==> config.mk <==
export PLATFORM = ihp-sg13g2
export DESIGN_NAME = prog_clock_scaler
export DESIGN_NICKNAME = d
export VERILOG_FILES = /design/src/rtl/prog_clock_scaler_pkg.sv /design/src/rtl/pcs_phase_cmp.sv /design/src/rtl/prog_clock_scaler.sv
export SDC_FILE = /design/constraint.sdc
export NUM_CORES = 1
export LEC_CHECK = 0
export BUFFER_PORTS_ARGS = -buffer_cell sg13g2_buf_2
export CELL_PAD_IN_SITES_DETAIL_PLACEMENT = 0
export CELL_PAD_IN_SITES_GLOBAL_PLACEMENT = 2
export CORE_MARGIN = 17
export CORE_UTILIZATION = 29
export CTS_CLUSTER_DIAMETER = 200
export DETAILED_ROUTE_END_ITERATION = 10
export GPL_ROUTABILITY_DRIVEN = 0
export GPL_TIMING_DRIVEN = 0
export MAX_ROUTING_LAYER = Metal4
export PLACE_DENSITY_LB_ADDON = 0.1
export SLEW_MARGIN = 40
export SYNTH_ARGS = -nofsm -noshare
export SYNTH_HDL_FRONTEND = slang
export SYNTH_SLANG_ARGS = --single-unit
export TNS_END_PERCENT = 30
==> constraint.sdc <==
create_clock -name clk_in -period 5.65 [get_ports clk_in]
set_input_delay 0.2825 -clock clk_in [delete_from_list [all_inputs] [get_ports clk_in]]
set_output_delay 0.2825 -clock clk_in [all_outputs]
set_load 0.03 [all_outputs]
==> src/rtl/prog_clock_scaler_pkg.sv <==
// Shared types, reset defaults and arithmetic helpers for the programmable clock scaler.
// Helpers operate on 32-bit values, so CNT_W must not exceed 32.
package prog_clock_scaler_pkg;

    localparam int CNT_W_DEF = 16;
    localparam int N_CH_DEF  = 3;
    localparam int DIV_DEF   = 4096;

    typedef enum logic {
        ST_IDLE = 1'b0,
        ST_RUN  = 1'b1
    } run_state_e;

    // Evenly spread reset phase for channel idx.
    function automatic int unsigned default_phase(
        input int unsigned idx,
        input int unsigned div,
        input int unsigned n_ch
    );
        return (idx * div) / n_ch;
    endfunction

    // (a - b) mod m for a, b < m, without a divider.
    function automatic logic [31:0] mod_sub(
        input logic [31:0] a,
        input logic [31:0] b,
        input logic [31:0] m
    );
        if (a >= b) begin
            return a - b;
        end
        return m - (b - a);
    endfunction

endpackage

==> src/rtl/pcs_phase_cmp.sv <==
// One output channel: phase-relative position within the period compared against duty.
module pcs_phase_cmp
    import prog_clock_scaler_pkg::*;
#(
    parameter int CNT_W = CNT_W_DEF
) (
    input  logic [CNT_W-1:0] i_cnt,
    input  logic [CNT_W-1:0] i_div,
    input  logic [CNT_W-1:0] i_duty,
    input  logic [CNT_W-1:0] i_phase,
    output logic             o_high
);

    logic [31:0] w_rel;

    assign w_rel  = mod_sub(32'(i_cnt), 32'(i_phase), 32'(i_div));
    assign o_high = (w_rel < 32'(i_duty));

endmodule

==> src/rtl/prog_clock_scaler.sv <==
// Shared period counter driving N_CH phase-shifted, duty-programmable clocks plus a period tick.
// Divisor, duty and phases are double-buffered and only take effect on a period boundary.
module prog_clock_scaler
    import prog_clock_scaler_pkg::*;
#(
    parameter int CNT_W        = CNT_W_DEF,
    parameter int N_CH         = N_CH_DEF,
    parameter int DIV_DEFAULT  = DIV_DEF,
    parameter int DUTY_DEFAULT = DIV_DEFAULT / 2
) (
    input  logic                  clk_in,
    input  logic                  rst_n,
    input  logic                  en,
    input  logic                  load,
    input  logic [CNT_W-1:0]      div_in,
    input  logic [CNT_W-1:0]      duty_in,
    input  logic [N_CH*CNT_W-1:0] phase_in,
    output logic [N_CH-1:0]       clk_out,
    output logic                  tick,
    output logic [CNT_W-1:0]      cnt_out,
    output logic                  pending,
    output logic                  cfg_err
);

    typedef logic [N_CH-1:0][CNT_W-1:0] phase_vec_t;

    function automatic phase_vec_t reset_phases();
        phase_vec_t p;
        p = '0;
        for (int i = 0; i < N_CH; i++) begin
            p[i] = CNT_W'(default_phase(i, DIV_DEFAULT, N_CH));
        end
        return p;
    endfunction

    localparam logic [CNT_W-1:0] DIV_RST   = CNT_W'(DIV_DEFAULT);
    localparam logic [CNT_W-1:0] DUTY_RST  = CNT_W'(DUTY_DEFAULT);
    localparam phase_vec_t       PHASE_RST = reset_phases();

    run_state_e       r_state;
    logic [CNT_W-1:0] r_cnt;
    logic             r_tick;
    logic [N_CH-1:0]  r_clk_out;
    logic             r_pending;
    logic             r_cfg_err;
    logic [CNT_W-1:0] r_div;
    logic [CNT_W-1:0] r_duty;
    phase_vec_t       r_phase;
    logic [CNT_W-1:0] r_sh_div;
    logic [CNT_W-1:0] r_sh_duty;
    phase_vec_t       r_sh_phase;

    run_state_e       w_state_nxt;
    logic [CNT_W-1:0] w_cnt_nxt;
    logic             w_tick_nxt;
    logic             w_wrap;
    logic             w_apply;
    logic             w_load_ok;
    logic             w_cfg_err_nxt;
    logic             w_pending_nxt;
    phase_vec_t       w_phase_in;
    logic [CNT_W-1:0] w_div_nxt;
    logic [CNT_W-1:0] w_duty_nxt;
    phase_vec_t       w_phase_nxt;
    logic [N_CH-1:0]  w_high;
    logic [N_CH-1:0]  w_clk_nxt;

    // Load validation happens against the requested divisor, not the active one.
    always_comb begin
        w_phase_in = '0;
        w_load_ok  = load && (div_in >= CNT_W'(2)) && (duty_in <= div_in);
        for (int i = 0; i < N_CH; i++) begin
            w_phase_in[i] = phase_in[i*CNT_W +: CNT_W];
            if (w_phase_in[i] >= div_in) begin
                w_load_ok = 1'b0;
            end
        end
        w_cfg_err_nxt = load && !w_load_ok;
    end

    // Defensive: any count at or beyond the last slot wraps.
    assign w_wrap = (r_cnt >= (r_div - CNT_W'(1)));

    always_ff @(posedge clk_in or negedge rst_n) begin
        if (!rst_n) begin
            r_state <= ST_IDLE;
        end else begin
            r_state <= w_state_nxt;
        end
    end

    always_comb begin
        w_state_nxt = r_state;
        w_cnt_nxt   = '0;
        w_tick_nxt  = 1'b0;
        case (r_state)
            ST_IDLE: begin
                if (en) begin
                    w_state_nxt = ST_RUN;
                    w_tick_nxt  = 1'b1;
                end
            end
            ST_RUN: begin
                if (!en) begin
                    w_state_nxt = ST_IDLE;
                end else if (w_wrap) begin
                    w_tick_nxt = 1'b1;
                end else begin
                    w_cnt_nxt = r_cnt + CNT_W'(1);
                end
            end
            default: begin
                w_state_nxt = ST_IDLE;
            end
        endcase
    end

    // A load in the apply cycle only reaches the shadow; the older shadow is what applies.
    assign w_apply       = r_pending && (!en || ((r_state == ST_RUN) && w_wrap));
    assign w_pending_nxt = w_load_ok ? 1'b1 : (w_apply ? 1'b0 : r_pending);
    assign w_div_nxt     = w_apply ? r_sh_div   : r_div;
    assign w_duty_nxt    = w_apply ? r_sh_duty  : r_duty;
    assign w_phase_nxt   = w_apply ? r_sh_phase : r_phase;

    for (genvar g = 0; g < N_CH; g++) begin : g_ch
        pcs_phase_cmp #(
            .CNT_W (CNT_W)
        ) u_cmp (
            .i_cnt   (w_cnt_nxt),
            .i_div   (w_div_nxt),
            .i_duty  (w_duty_nxt),
            .i_phase (w_phase_nxt[g]),
            .o_high  (w_high[g])
        );
    end

    assign w_clk_nxt = (w_state_nxt == ST_RUN) ? w_high : '0;

    always_ff @(posedge clk_in or negedge rst_n) begin
        if (!rst_n) begin
            r_cnt      <= '0;
            r_tick     <= 1'b0;
            r_clk_out  <= '0;
            r_pending  <= 1'b0;
            r_cfg_err  <= 1'b0;
            r_div      <= DIV_RST;
            r_duty     <= DUTY_RST;
            r_phase    <= PHASE_RST;
            r_sh_div   <= DIV_RST;
            r_sh_duty  <= DUTY_RST;
            r_sh_phase <= PHASE_RST;
        end else begin
            r_cnt     <= w_cnt_nxt;
            r_tick    <= w_tick_nxt;
            r_clk_out <= w_clk_nxt;
            r_pending <= w_pending_nxt;
            r_cfg_err <= w_cfg_err_nxt;
            r_div     <= w_div_nxt;
            r_duty    <= w_duty_nxt;
            r_phase   <= w_phase_nxt;
            if (w_load_ok) begin
                r_sh_div   <= div_in;
                r_sh_duty  <= duty_in;
                r_sh_phase <= w_phase_in;
            end
        end
    end

    assign clk_out = r_clk_out;
    assign tick    = r_tick;
    assign cnt_out = r_cnt;
    assign pending = r_pending;
    assign cfg_err = r_cfg_err;

endmodule
# After elaboration in Yosys (flattened, before gate mapping)
# Cells that the tools add are included.
[totals]
regBits = 183
word_cells = 74
[op_classes]
n_addsub = 11
n_lt_le_gt_ge = 12
n_mux = 25
bitwise_logic = 1
n_reduce_logical = 9
[ops]
columns = ["cell", "n"]
rows = [
  ["32-bit two-way mux", 6],
  ["16-bit greater-or-equal comparator", 7],
  ["16-bit by 16-bit subtractor with 17-bit output", 6],
  ["32-bit by 16-bit < comparator with 1-bit output", 3],
  ["16-bit by 32-bit subtractor with 32-bit output", 3],
  ["16-bit two-way mux", 5],
  ["48-bit two-way mux", 1],
  ["16-bit by 1-bit adder with 16-bit output, second input constant", 1],
  ["16-bit by 2-bit greater-or-equal comparator with 1-bit output, second input constant", 1],
  ["16-bit <= comparator", 1],
  ["16-bit by 1-bit subtractor with 16-bit output, second input constant", 1],
  ["1-bit two-way mux", 11],
  ["1-bit logical AND", 5],
  ["3-bit two-way mux", 1],
  ["1-bit logical NOT", 2],
  ["1-bit case mux with 2 select lines", 1],
  ["2-bit nonzero test", 1],
  ["1-bit logical OR", 1],
  ["1-bit NOT", 1],
]

# Logic depth before layout (Yosys ltp)
# Gate-level depths: netlist of the first run.
[depth]
ltp_word = 11
depth_mapped = 42

# Cells and area by module
# A second synthesis of the first run with hierarchy kept.
[unflattened]
hier_cells = 2575
hier_area_um2 = 33778.4
[modules_own_cells]
columns = ["mod", "instances", "cells_per_inst", "area_each_um2", "seq_area_each_um2"]
rows = [
  ["pcs_phase_cmp", 3, 573, 5675.0, 0.0],
  ["prog_clock_scaler", 1, 856, 16753.6, 8965.0],
]

# Worst setup path before layout of the first run
# Ideal clock, no wire load.
[synth_path]
kind = "flip-flop to flip-flop"
startpoint = "reg r_div[6]"
endpoint = "reg r_clk_out[2], in the netlist clk_out[2]"
setup_time_ps = 129
arrival_time_ps = 4459
required_ps = 5521
slack_ps = 1062
stages_incl_launch_ff = 38
path_buffers = 11
period_less_slack_ps = 4588
cell_sequence = "dfrbpq_1 > buf_16 > nor4_2 > and4_1 > buf_4 > a21o_2 > a21o_1 > buf_4 > and4_1 > buf_4 > nand3_1 > buf_4 > nand3_1 > buf_8 > a22oi_1 > a221oi_1 > buf_8 > a221oi_1 > [2 not listed] > or4_1 > buf_2 > a22oi_1 > and4_1 > buf_2 > a21o_2 > and3_1 > buf_4 > or4_1 > and4_1 > xnor2_1 > o21ai_1 > o21ai_1 > buf_2 > nor3_2 > nor4_2 > a221oi_1 > o21ai_1"
[synth_via]
elab_chain_cells = 11
elab_cells_between_ends = 20
classes_between = "add/sub (4); order compare (3); mux (10); reduce/logical (3)"
[synth_rtl]
columns = ["item", "line", "text"]
rows = [
  ["start: declaration", "prog_clock_scaler.sv:46", "logic [CNT_W-1:0] r_div;"],
  ["start signal: assignment", "prog_clock_scaler.sv:158", "r_div <= w_div_nxt;"],
  ["16-bit by 1-bit subtractor with 16-bit output", "prog_clock_scaler.sv:82", "assign w_wrap = (r_cnt >= (r_div - CNT_W'(1)));"],
  ["16-bit greater-or-equal comparator", "prog_clock_scaler.sv:82", ""],
  ["1-bit logical AND", "prog_clock_scaler.sv:119", "assign w_apply = r_pending && (!en || ((r_state == ST_RUN) && w_wrap));"],
  ["1-bit logical OR", "prog_clock_scaler.sv:119", ""],
  ["1-bit logical AND", "prog_clock_scaler.sv:119", ""],
  ["48-bit two-way mux", "prog_clock_scaler.sv:123", "assign w_phase_nxt = w_apply ? r_sh_phase : r_phase;"],
  ["16-bit by 16-bit subtractor with 17-bit output, or another cell as far along", "prog_clock_scaler_pkg.sv:32", "return m - (b - a);"],
  ["16-bit by 32-bit subtractor with 32-bit output, or another cell as far along", "prog_clock_scaler_pkg.sv:32", ""],
  ["32-bit two-way mux", "prog_clock_scaler_pkg.sv:32", ""],
  ["32-bit by 16-bit < comparator with 1-bit output (*)", "pcs_phase_cmp.sv:17", "assign o_high = (w_rel < 32'(i_duty));"],
  ["3-bit two-way mux (*)", "prog_clock_scaler.sv:137", "assign w_clk_nxt = (w_state_nxt == ST_RUN) ? w_high : '0;"],
  ["via w_clk_nxt[2]", "prog_clock_scaler.sv:66", "logic [N_CH-1:0] w_clk_nxt;"],
  ["end signal: assignment", "prog_clock_scaler.sv:155", "r_clk_out <= w_clk_nxt;"],
  ["end: declaration", "prog_clock_scaler.sv:43", "logic [N_CH-1:0] r_clk_out;"],
]
# Mark *: on every way through the listed nets, which the timed path passes. The rest lies on a longest branch. The select of a mux whose other input is x is not followed.
# A chain may end at the register's enable or synchronous reset.

# Worst setup path after layout of the first run
[layout_path]
startpoint = "reg r_div[1]"
endpoint = "reg r_clk_out[2], in the netlist clk_out[2]"
# The elaborated chain is that of the path after synthesis.

==> results.cfg, run 1 <==
[outcome]
status = finished with violations
failed_checks = fanout limit, setup timing

[sta]
slew_headroom = 0.825
final_hold_viol_count = 0
drv_fanout = 1
setup_tns_ns = -0.761
report.final.slew_viol_count = 0
clock_skew_ns = 0.0248
finalWorstSetupSlack_ns = -0.333
fmax_mhz = 167
finalCritPeriodShare = 1.06
rsz0062_at_grt = yes
holdWs_ns = 0.0747
setup_viol = 3
finalCriticalPeriod_ns = 5.98
tightest_slew_ns = 0.440

[drt]
wl_metal2_microns = 70500
drc = 0
wl_metal3_microns = 65900
vias_per_cell = 6.88
metal4_length_microns = 9100
antenna_left = 0
drt_iter0_markers = 1615
routedWlPerCell_microns = 43.3
first_pass_iters = 5
routed_wirelength_microns = 146000
vias = 23100

[clocking]
clk_path_buf_depth = 3
numCtsBuffers = 49
cts_tree = built
cts.sinks = 183
cts-root-buf = buf_16
h-tree-depth = 5
clkSlewWorstSetupHoldPaths_ns = 0.02
clkLatencyLatePin_ns = 0.32

[floorplanning]
core-area_sq_um = 127000
io_pins = 106
die-area_sq_um = 153000
die_h_microns = 392
rows = 94
dieWidth_microns = 392
taps = 0
start_util = 0.292

[setup_path]
slowest_delay_ns = 0.31
start_kind = flip-flop
cp_max_fo = 8
required_ns = 5.81
endpoint_kind = flip-flop
cpMaxStageDelayCell = a221oi_1
cpMostUsedCell = o21ai_1
crit_type = flip-flop to flip-flop
cp.arrival_ns = 6.14

[final_layout]
final_area_sq_um = 44000
num-nets-final = 3436
n_fill_cell = 8629
drive_gt1_frac = 0.163
multi_input_comb_area_sq_um = 23800
regArea_sq_um = 8970
area_delta_synth_final_pct = 18.7

[logic_synthesis]
syn_avg_cell_area_sq_um = 12.7
synth_nets = 2997
synthCells = 2913
ys_seq_area_frac = 0.242
ys_ff_latch = 183
synth_cell_types = 42
synthFlopType = dfrbpq_1
synth_area_sq_um = 37100
yosys_warnings = 1

[hold_path]
hp-class = input port to flip-flop

[placement]
numPortBuffers = 88
placed_area_sq_um = 39000
dp_hpwl_microns = 121000

[grt]
grt-ovfl-total = 0
antenna_found_initial = 1
grt_max_degree = 17
grt_pass1_vias = 22900
grt_pass1_wl_microns = 200000
grt_usage = 0.167

[power]
leakagePower_nw = 5400
power.density_nw_per_um2 = 270
vdd.ir_drop.worst_mv = 16.0

[flow_run]
cap_viol_max_count = 0
## layer usage
layer   share of wire  GRT usage  vias to the layer above
Metal3           0.45      0.199                      805
Metal2           0.48      0.280                    11200
Metal4          0.063     0.0141                        0
Metal5              0          -                        -
Metal1              -          -                    11100
## cell usage after synthesis, types with 71 or more instances
cell      number  share of area
a21oi_1      210          0.051
a221oi_1     100          0.039
and2_1        81          0.020
buf_1        188          0.037
buf_2        102          0.025
dfrbpq_1     183           0.24
inv_1        134          0.020
mux2_1       118          0.058
nand2_1      231          0.045
nand3_1      141          0.034
nand4_1       71          0.021
nor2_1       235          0.046
nor3_1        92          0.023
o21ai_1      233          0.057
xnor2_1      176          0.069
## cells in the final DEF, fill, tap and decap left out, types with 27 or more instances in the layout
master	n
nor2_1	226
a21oi_1	194
or2_1	44
buf_4	84
nor3_1	88
a21o_1	56
and3_1	46
and2_1	80
a221oi_1	100
nand2_1	226
and4_1	27
buf_8	44
inv_1	139
a21oi_2	36
nand2b_1	51
buf_2	219
nand3_1	141
buf_16	71
dfrbpq_1	179
xor2_1	37
nor2b_1	27
mux2_1	114
a22oi_1	54
nor4_1	48
xnor2_1	176
o21ai_1	233
buf_1	386
nand4_1	71
## worst max-delay path: cells and delay by family, from the launching register on
kind,cells,cell delay [ns]
xor+xnor,1,0.12
compound gates,13,1.78
flops,1,0.18
mux,1,0.16
simple gates,11,1.40
buf+inv,20,2.15
## flip-flops by register name, indices dropped and copies added (netlist names), 3 cells and up
register / count
clk_out: 3
r_sh_phase: 48
r_sh_div: 16
r_phase: 48
r_sh_duty: 16
r_div: 16
cnt_out: 16
r_duty: 16
## layout make-up
type	instances	area share
Antenna cell	1	0.000124
Buffer	353	0.0896
Sequential cell	183	0.204
Timing Repair Buffer	409	0.0958
Inverter	146	0.0189
Multi-Input combinational cell	2210	0.540
Clock buffer	49	0.0505
Clock inverter	9	0.00111
## report_power, final
part	total (mW)	internal [mW]	switching, mW
clock	1.83	1.26	0.563
combinational	7.36	3.05	4.31
sequential	2.70	2.47	0.229
## logic make-up after synthesis
| logic type | count (synthesis) | synth area share |
|---|---|---|
| muxes | 119 | 0.0583 |
| DFF | 183 | 0.242 |
| AOI/OAI and AO/OA | 677 | 0.192 |
| buffers and inverters | 520 | 0.124 |
| xor gates and xnor gates | 213 | 0.0834 |
| and+or+nand+nor | 1201 | 0.300 |
## path summary, 6_finish.rpt
path / startpoint / endpoint / slack [ns] / cells after the start
setup / recovery: r_div[1] / clk_out[2] / -0.33 / 46
hold / removal: en / r_state / 0.07 / 1
setup reg to reg: r_div[1] / clk_out[2] / -0.33 / 46
hold reg to reg: r_sh_duty[15] / r_sh_duty[15] / 0.32 / 1
max in group asynchronous: rst_n / r_sh_phase[32] / 3.98 / 6
min in group asynchronous: rst_n / r_phase[23] / 0.70 / 3
## through the flow
stage	power, mW	setup WS, ns	utilization	cells
after floorplan	7.54	1.06	-	2913
after global routing	12.7	-0.754	0.347	3359
after CTS	11.8	-0.333	0.344	3330
after detailed placement	9.59	-3.51	0.307	3154
after global placement	9.44	-1.16	0.299	3001
final	11.9	-0.333	0.347	3360
## timing repair
item / 4_1_cts / 5_1_grt
hold endpoints to repair: 0 / 7
hold buffers: 0 / 7
gates resized for setup: 213 / 26
setup buffers: 136 / 25
pin swaps: 100 / 40
endpoints found under the setup margin: 28 / 3
No activity file was read; power rests on OpenSTA's default activity.
==> run 2: changes to the inputs <==
--- a/config.mk
+++ b/config.mk
@@ -15,7 +15,7 @@
 export GPL_ROUTABILITY_DRIVEN = 0
 export GPL_TIMING_DRIVEN = 0
 export MAX_ROUTING_LAYER = Metal4
-export PLACE_DENSITY_LB_ADDON = 0.1
+export PLACE_DENSITY_LB_ADDON = 0.15
 export SLEW_MARGIN = 40
 export SYNTH_ARGS = -nofsm -noshare
 export SYNTH_HDL_FRONTEND = slang
==> constraint.sdc (replaced) <==
create_clock -name clk_in -period 5.65 [get_ports clk_in]
set_input_delay 1.13 -clock clk_in [delete_from_list [all_inputs] [get_ports clk_in]]
set_output_delay 1.13 -clock clk_in [all_outputs]
set_load 0.03 [all_outputs]
==> run 2 against run 1 <==
Compared with the run above:
- the flow still finishes with violations (fanout limit, setup timing)
- cell count down 0.12%
- clock skew up 0.0033 ns
- flip-flop and latch count is the same
- first-iteration DRC count increased by 8.9%
- largest cell class unchanged
- critical endpoint unchanged
- clock power hardly changed
==> results.cfg, run 2 (synthesis results as in run 1) <==
[outcome]
status = finished with violations
failed_checks = fanout limit, setup timing

[clocking]
cts-root-buf = buf_16
clkSlewWorstSetupHoldPaths_ns = 0.03
cts_tree = built
clk_path_buf_depth = 3
clkLatencyLatePin_ns = 0.33
cts.sinks = 183
numCtsBuffers = 49
postCtsHoldBufs = 0
h-tree-depth = 5

[setup_path]
endpoint_kind = flip-flop
required_ns = 5.82
cpMostUsedCell = buf_8
start_kind = input port
path_delay_family = compound AO/OA/AOI/OAI gates
cp.arrival_ns = 6.26
worst-path-buf-inv = 17
slowest_delay_ns = 0.32
cp_max_fo = 8
crit_type = input port to flip-flop
cpMaxStageDelayCell = a221oi_1

[flow_run]
cap_viol_max_count = 0

[sta]
rsz0062_at_grt = yes
finalCritPeriodShare = 1.08
tightest_slew_ns = 0.554
holdWs_ns = 0.306
setup_viol = 3
slew_headroom = 0.779
report.final.slew_viol_count = 0
fmax_mhz = 164
drv_fanout = 1
final_hold_viol_count = 0
setup_tns_ns = -0.914
finalCriticalPeriod_ns = 6.09
finalWorstSetupSlack_ns = -0.435
clock_skew_ns = 0.0281

[final_layout]
top_regs = r_phase (48), r_sh_phase (48)
n_fill_cell = 8630
final_cell_mix = 390 x buf_1, 233 x o21ai_1, 227 x buf_2, 227 x nand2_1, 226 x nor2_1
antenna_cells = 0
final_util = 0.344
num-nets-final = 3433
area_delta_synth_final_pct = 17.7
regArea_sq_um = 8980
drive_gt1_frac = 0.160
final_common_cell = buf_1
multi_input_comb_area_sq_um = 23700

[power]
leakagePower_nw = 5410
power.density_nw_per_um2 = 272
vdd.ir_drop.worst_mv = 5.17

[grt]
metal2_usage = 0.271
grtUsagemetal4 = 0.0122
grt_busiest_layer = Metal2
antenna_found_initial = 4
grt_pass1_wl_microns = 196000
grt_pass1_vias = 22900
grt_max_degree = 17
metal3_usage = 0.198
grt-ovfl-total = 0
grt_usage = 0.163

[placement]
place_ws_ns = -3.69
numPortBuffers = 88
dp_hpwl_microns = 118000

[hold_path]
hp-class = flip-flop to flip-flop

[drt]
routedWlPerCell_microns = 42.2
drt_iter0_markers = 1759
first_pass_iters = 5
routed_wirelength_microns = 142000
drc = 0
antenna_left = 0
vias = 23100
vias_per_cell = 6.89

[floorplanning]
rows = 94
die-area_sq_um = 153000
taps = 0
core-area_sq_um = 127000
io_pins = 106
dieWidth_microns = 392
die_h_microns = 392
start_util = 0.292
## run 2: metal layers
layer	up-vias	wire, microns
Metal5	-	0
Metal4	0	8560
Metal2	11100	67800
Metal3	846	65400
Metal1	11100	-
## run 2: cell type report
| cell class | instances | share of cell area |
|---|---|---|
| multi-input cells | 2210 | 0.543 |
| repair buffers | 402 | 0.0922 |
| inverters | 146 | 0.0189 |
| plain buffers | 357 | 0.0886 |
| flip-flops and latches | 183 | 0.206 |
| clock inverters | 9 | 0.00112 |
| clock buffers | 49 | 0.0509 |
## run 2: timing repair
action,CTS,global route
setup buffers,134,29
resized for setup,208,17
setup endpoints to repair,27,3
pin swaps,96,54
## run 2: power breakdown
| part | switching, mW | internal, mW |
|---|---|---|
| clock | 0.571 | 1.26 |
| combinational | 4.27 | 3.08 |
| sequential | 0.220 | 2.47 |
## run 2: worst paths after layout
path | start | slack, ns | cells past startpoint | end
max | en | -0.44 | 41 | clk_out[2]
min | r_sh_phase[2] | 0.31 | 2 | r_sh_phase[2]
max reg2reg | r_div[0] | -0.42 | 47 | clk_out[2]
min reg2reg | r_sh_phase[2] | 0.31 | 2 | r_sh_phase[2]
max in group asynchronous | rst_n | 3.33 | 5 | r_div[0]
min in group asynchronous | rst_n | 1.32 | 2 | r_phase[9]
## run 2: worst reg2reg max path, delay by kind of cell (launching register included)
family / cells / stage delay [ns]
buf+inv: 21 / 2.13
flops: 1 / 0.18
simple gates: 9 / 0.87
mux: 2 / 0.30
xor+xnor: 1 / 0.13
compound gates: 14 / 2.34
## run 2: per-stage QoR
stage	power, mW	instance area, sq um	std cells
after floorplan	7.54	37100	2913
after global placement	9.37	37900	3001
after detailed placement	9.51	39000	3153
after CTS	11.7	43400	3331
after global routing	12.7	43700	3356
final	11.9	43700	3356
==> run 3: changes to the inputs <==
--- a/config.mk
+++ b/config.mk
@@ -8,6 +8,7 @@
 export BUFFER_PORTS_ARGS = -buffer_cell sg13g2_buf_2
 export CELL_PAD_IN_SITES_DETAIL_PLACEMENT = 0
 export CELL_PAD_IN_SITES_GLOBAL_PLACEMENT = 2
+export CORE_ASPECT_RATIO = 1.75
 export CORE_MARGIN = 17
 export CORE_UTILIZATION = 29
 export CTS_CLUSTER_DIAMETER = 200
@@ -16,7 +17,7 @@
 export GPL_TIMING_DRIVEN = 0
 export MAX_ROUTING_LAYER = Metal4
 export PLACE_DENSITY_LB_ADDON = 0.15
-export SLEW_MARGIN = 40
+export SLEW_MARGIN = 10
 export SYNTH_ARGS = -nofsm -noshare
 export SYNTH_HDL_FRONTEND = slang
 export SYNTH_SLANG_ARGS = --single-unit
==> run 3 against run 2 <==
Compared with the run above:
- flip-flop and latch count is the same
- sequential share of layout area is essentially flat
- worst setup slack better by 0.21 ns
- clock skew grew 0.0012 ns
- first-iteration DRC count is 7.2% higher
- core utilization is 0.10 points higher
- combinational power about the same
- via count is 3.5% higher
- clock power grew 3%
- the flow still finishes with violations (fanout limit, setup timing)
- clock-buffer cell count unchanged
==> results.cfg, run 3 (synthesis results as in run 1) <==
[outcome]
status = finished with violations
failed_checks = fanout limit, setup timing

[power]
seq_power_share = 0.228
p_comb_frac = 0.614
vdd.ir_drop.worst_mv = 8.56
power.density_nw_per_um2 = 274
p_clk_frac = 0.158
p_total_mw = 11.9
p_sw_mw = 5.18
p_int_mw = 6.76
leakagePower_nw = 5400
p_sw_frac = 0.434

[sta]
setup_viol = 3
drv_fanout = 1
fmax_mhz = 170
final_hold_viol_count = 0
setup_tns_ns = -0.575
report.final.slew_viol_count = 0
finalCriticalPeriod_ns = 5.88
tightest_slew_ns = 0.504
clock_skew_ns = 0.0293
finalWorstSetupSlack_ns = -0.225
rsz0062_at_grt = yes
slew_headroom = 0.799
finalCritPeriodShare = 1.04

[setup_path]
cp.arrival_ns = 6.04
required_ns = 5.81
cpMaxStageDelayCell = a221oi_1
endpoint_kind = flip-flop
slowest_delay_ns = 0.44
cp_max_fo = 8
path_delay_family = buffers and inverters
crit_type = flip-flop to flip-flop
start_kind = flip-flop
cpMostUsedCell = buf_1
worst-path-buf-inv = 22

[clocking]
clk_path_buf_depth = 3
postCtsHoldBufs = 0
clkSlewWorstSetupHoldPaths_ns = 0.03
h-tree-depth = 5
numCtsBuffers = 49
clkLatencyLatePin_ns = 0.32
cts-root-buf = buf_16
cts.sinks = 183
cts_tree = built

[final_layout]
multi_input_comb_area_sq_um = 23700
num-nets-final = 3413
drive_gt1_frac = 0.169
final_util = 0.345
area_delta_synth_final_pct = 17.7
final_cell_mix = 345 x buf_1, 240 x buf_2, 233 x o21ai_1
final_common_cell = buf_1
regArea_sq_um = 8970
n_fill_cell = 8552
top_regs = r_phase (48), r_sh_phase (48)
final_area_sq_um = 43600

[placement]
dp_hpwl_microns = 124000
numPortBuffers = 88
place_ws_ns = -2.89
placed_area_sq_um = 39000

[floorplanning]
start_util = 0.293
rows = 124
die_h_microns = 507
dieWidth_microns = 304
io_pins = 106
core-area_sq_um = 126000
die-area_sq_um = 154000
taps = 0

[drt]
first_pass_iters = 5
vias = 23900
routedWlPerCell_microns = 44.3
drt_iter0_markers = 1886
routed_wirelength_microns = 148000
drc = 0
antenna_left = 0
vias_per_cell = 7.17

[grt]
metal3_usage = 0.147
grt_pass1_wl_microns = 202000
grt_max_degree = 17
grt-ovfl-total = 0
metal2_usage = 0.330
grt_busiest_layer = Metal2
grt_usage = 0.169
grt_pass1_vias = 22700
grtUsagemetal4 = 0.0371
antenna_found_initial = 0

[flow_run]
cap_viol_max_count = 0

[hold_path]
hp-class = flip-flop to flip-flop
[run 3: final timing paths]
kind | from | end | slack, ns | depth (start not counted)
setup / recovery | r_div[1] | clk_out[2] | -0.23 | 48
hold / removal | r_sh_phase[2] | r_sh_phase[2] | 0.31 | 2
setup reg to reg | r_div[1] | clk_out[2] | -0.23 | 48
hold reg to reg | r_sh_phase[2] | r_sh_phase[2] | 0.31 | 2
max in group asynchronous | rst_n | r_sh_phase[43] | 3.10 | 7
min in group asynchronous | rst_n | r_phase[44] | 1.46 | 2
[run 3: power groups by stage]
stage	combinational (mW)	sequential (mW)	clock [mW]
final	7.34	2.73	1.89
after global routing	7.98	2.76	1.95
after CTS	7.28	2.73	1.90
after detailed placement	6.88	2.74	0
after global placement	6.73	2.74	0
after floorplan	4.96	2.58	0
[run 3: metrics by stage]
| step | std cells | hold slack, ns |
|---|---|---|
| floorplan | 2913 | 0.277 |
| global placement | 3001 | 0.300 |
| detailed placement | 3152 | 0.302 |
| CTS | 3336 | 0.312 |
| global route | 3336 | 0.332 |
| finish | 3337 | 0.306 |
[run 3: timing repair]
item                                    4_1_cts  5_1_grt
setup buffers                               140        0
endpoints found under the setup margin       25        3
pin swaps                                   103        0
gates resized for setup                     224        2
[run 3: worst min-delay path: stages (launching register included)]
cell	delay [ns]
dfrbpq_1	0.18
inv_1	0.04
o21ai_1	0.05
[run 3: metal layers]
layer | share of wire | routed length, microns
Metal5 | 0 | 0
Metal3 | 0.34 | 50100
Metal2 | 0.55 | 80600
Metal4 | 0.12 | 17200
[run 3: cell type report]
| cell class | count | area share |
|---|---|---|
| diodes | 1 | 0.000125 |
| plain buffers | 361 | 0.0911 |
| clock buffers | 49 | 0.0509 |
| clock inverters | 9 | 0.00112 |
| inverters | 146 | 0.0193 |
| multi-input cells | 2210 | 0.542 |
| flip-flops and latches | 183 | 0.206 |
| repair buffers | 378 | 0.0894 |
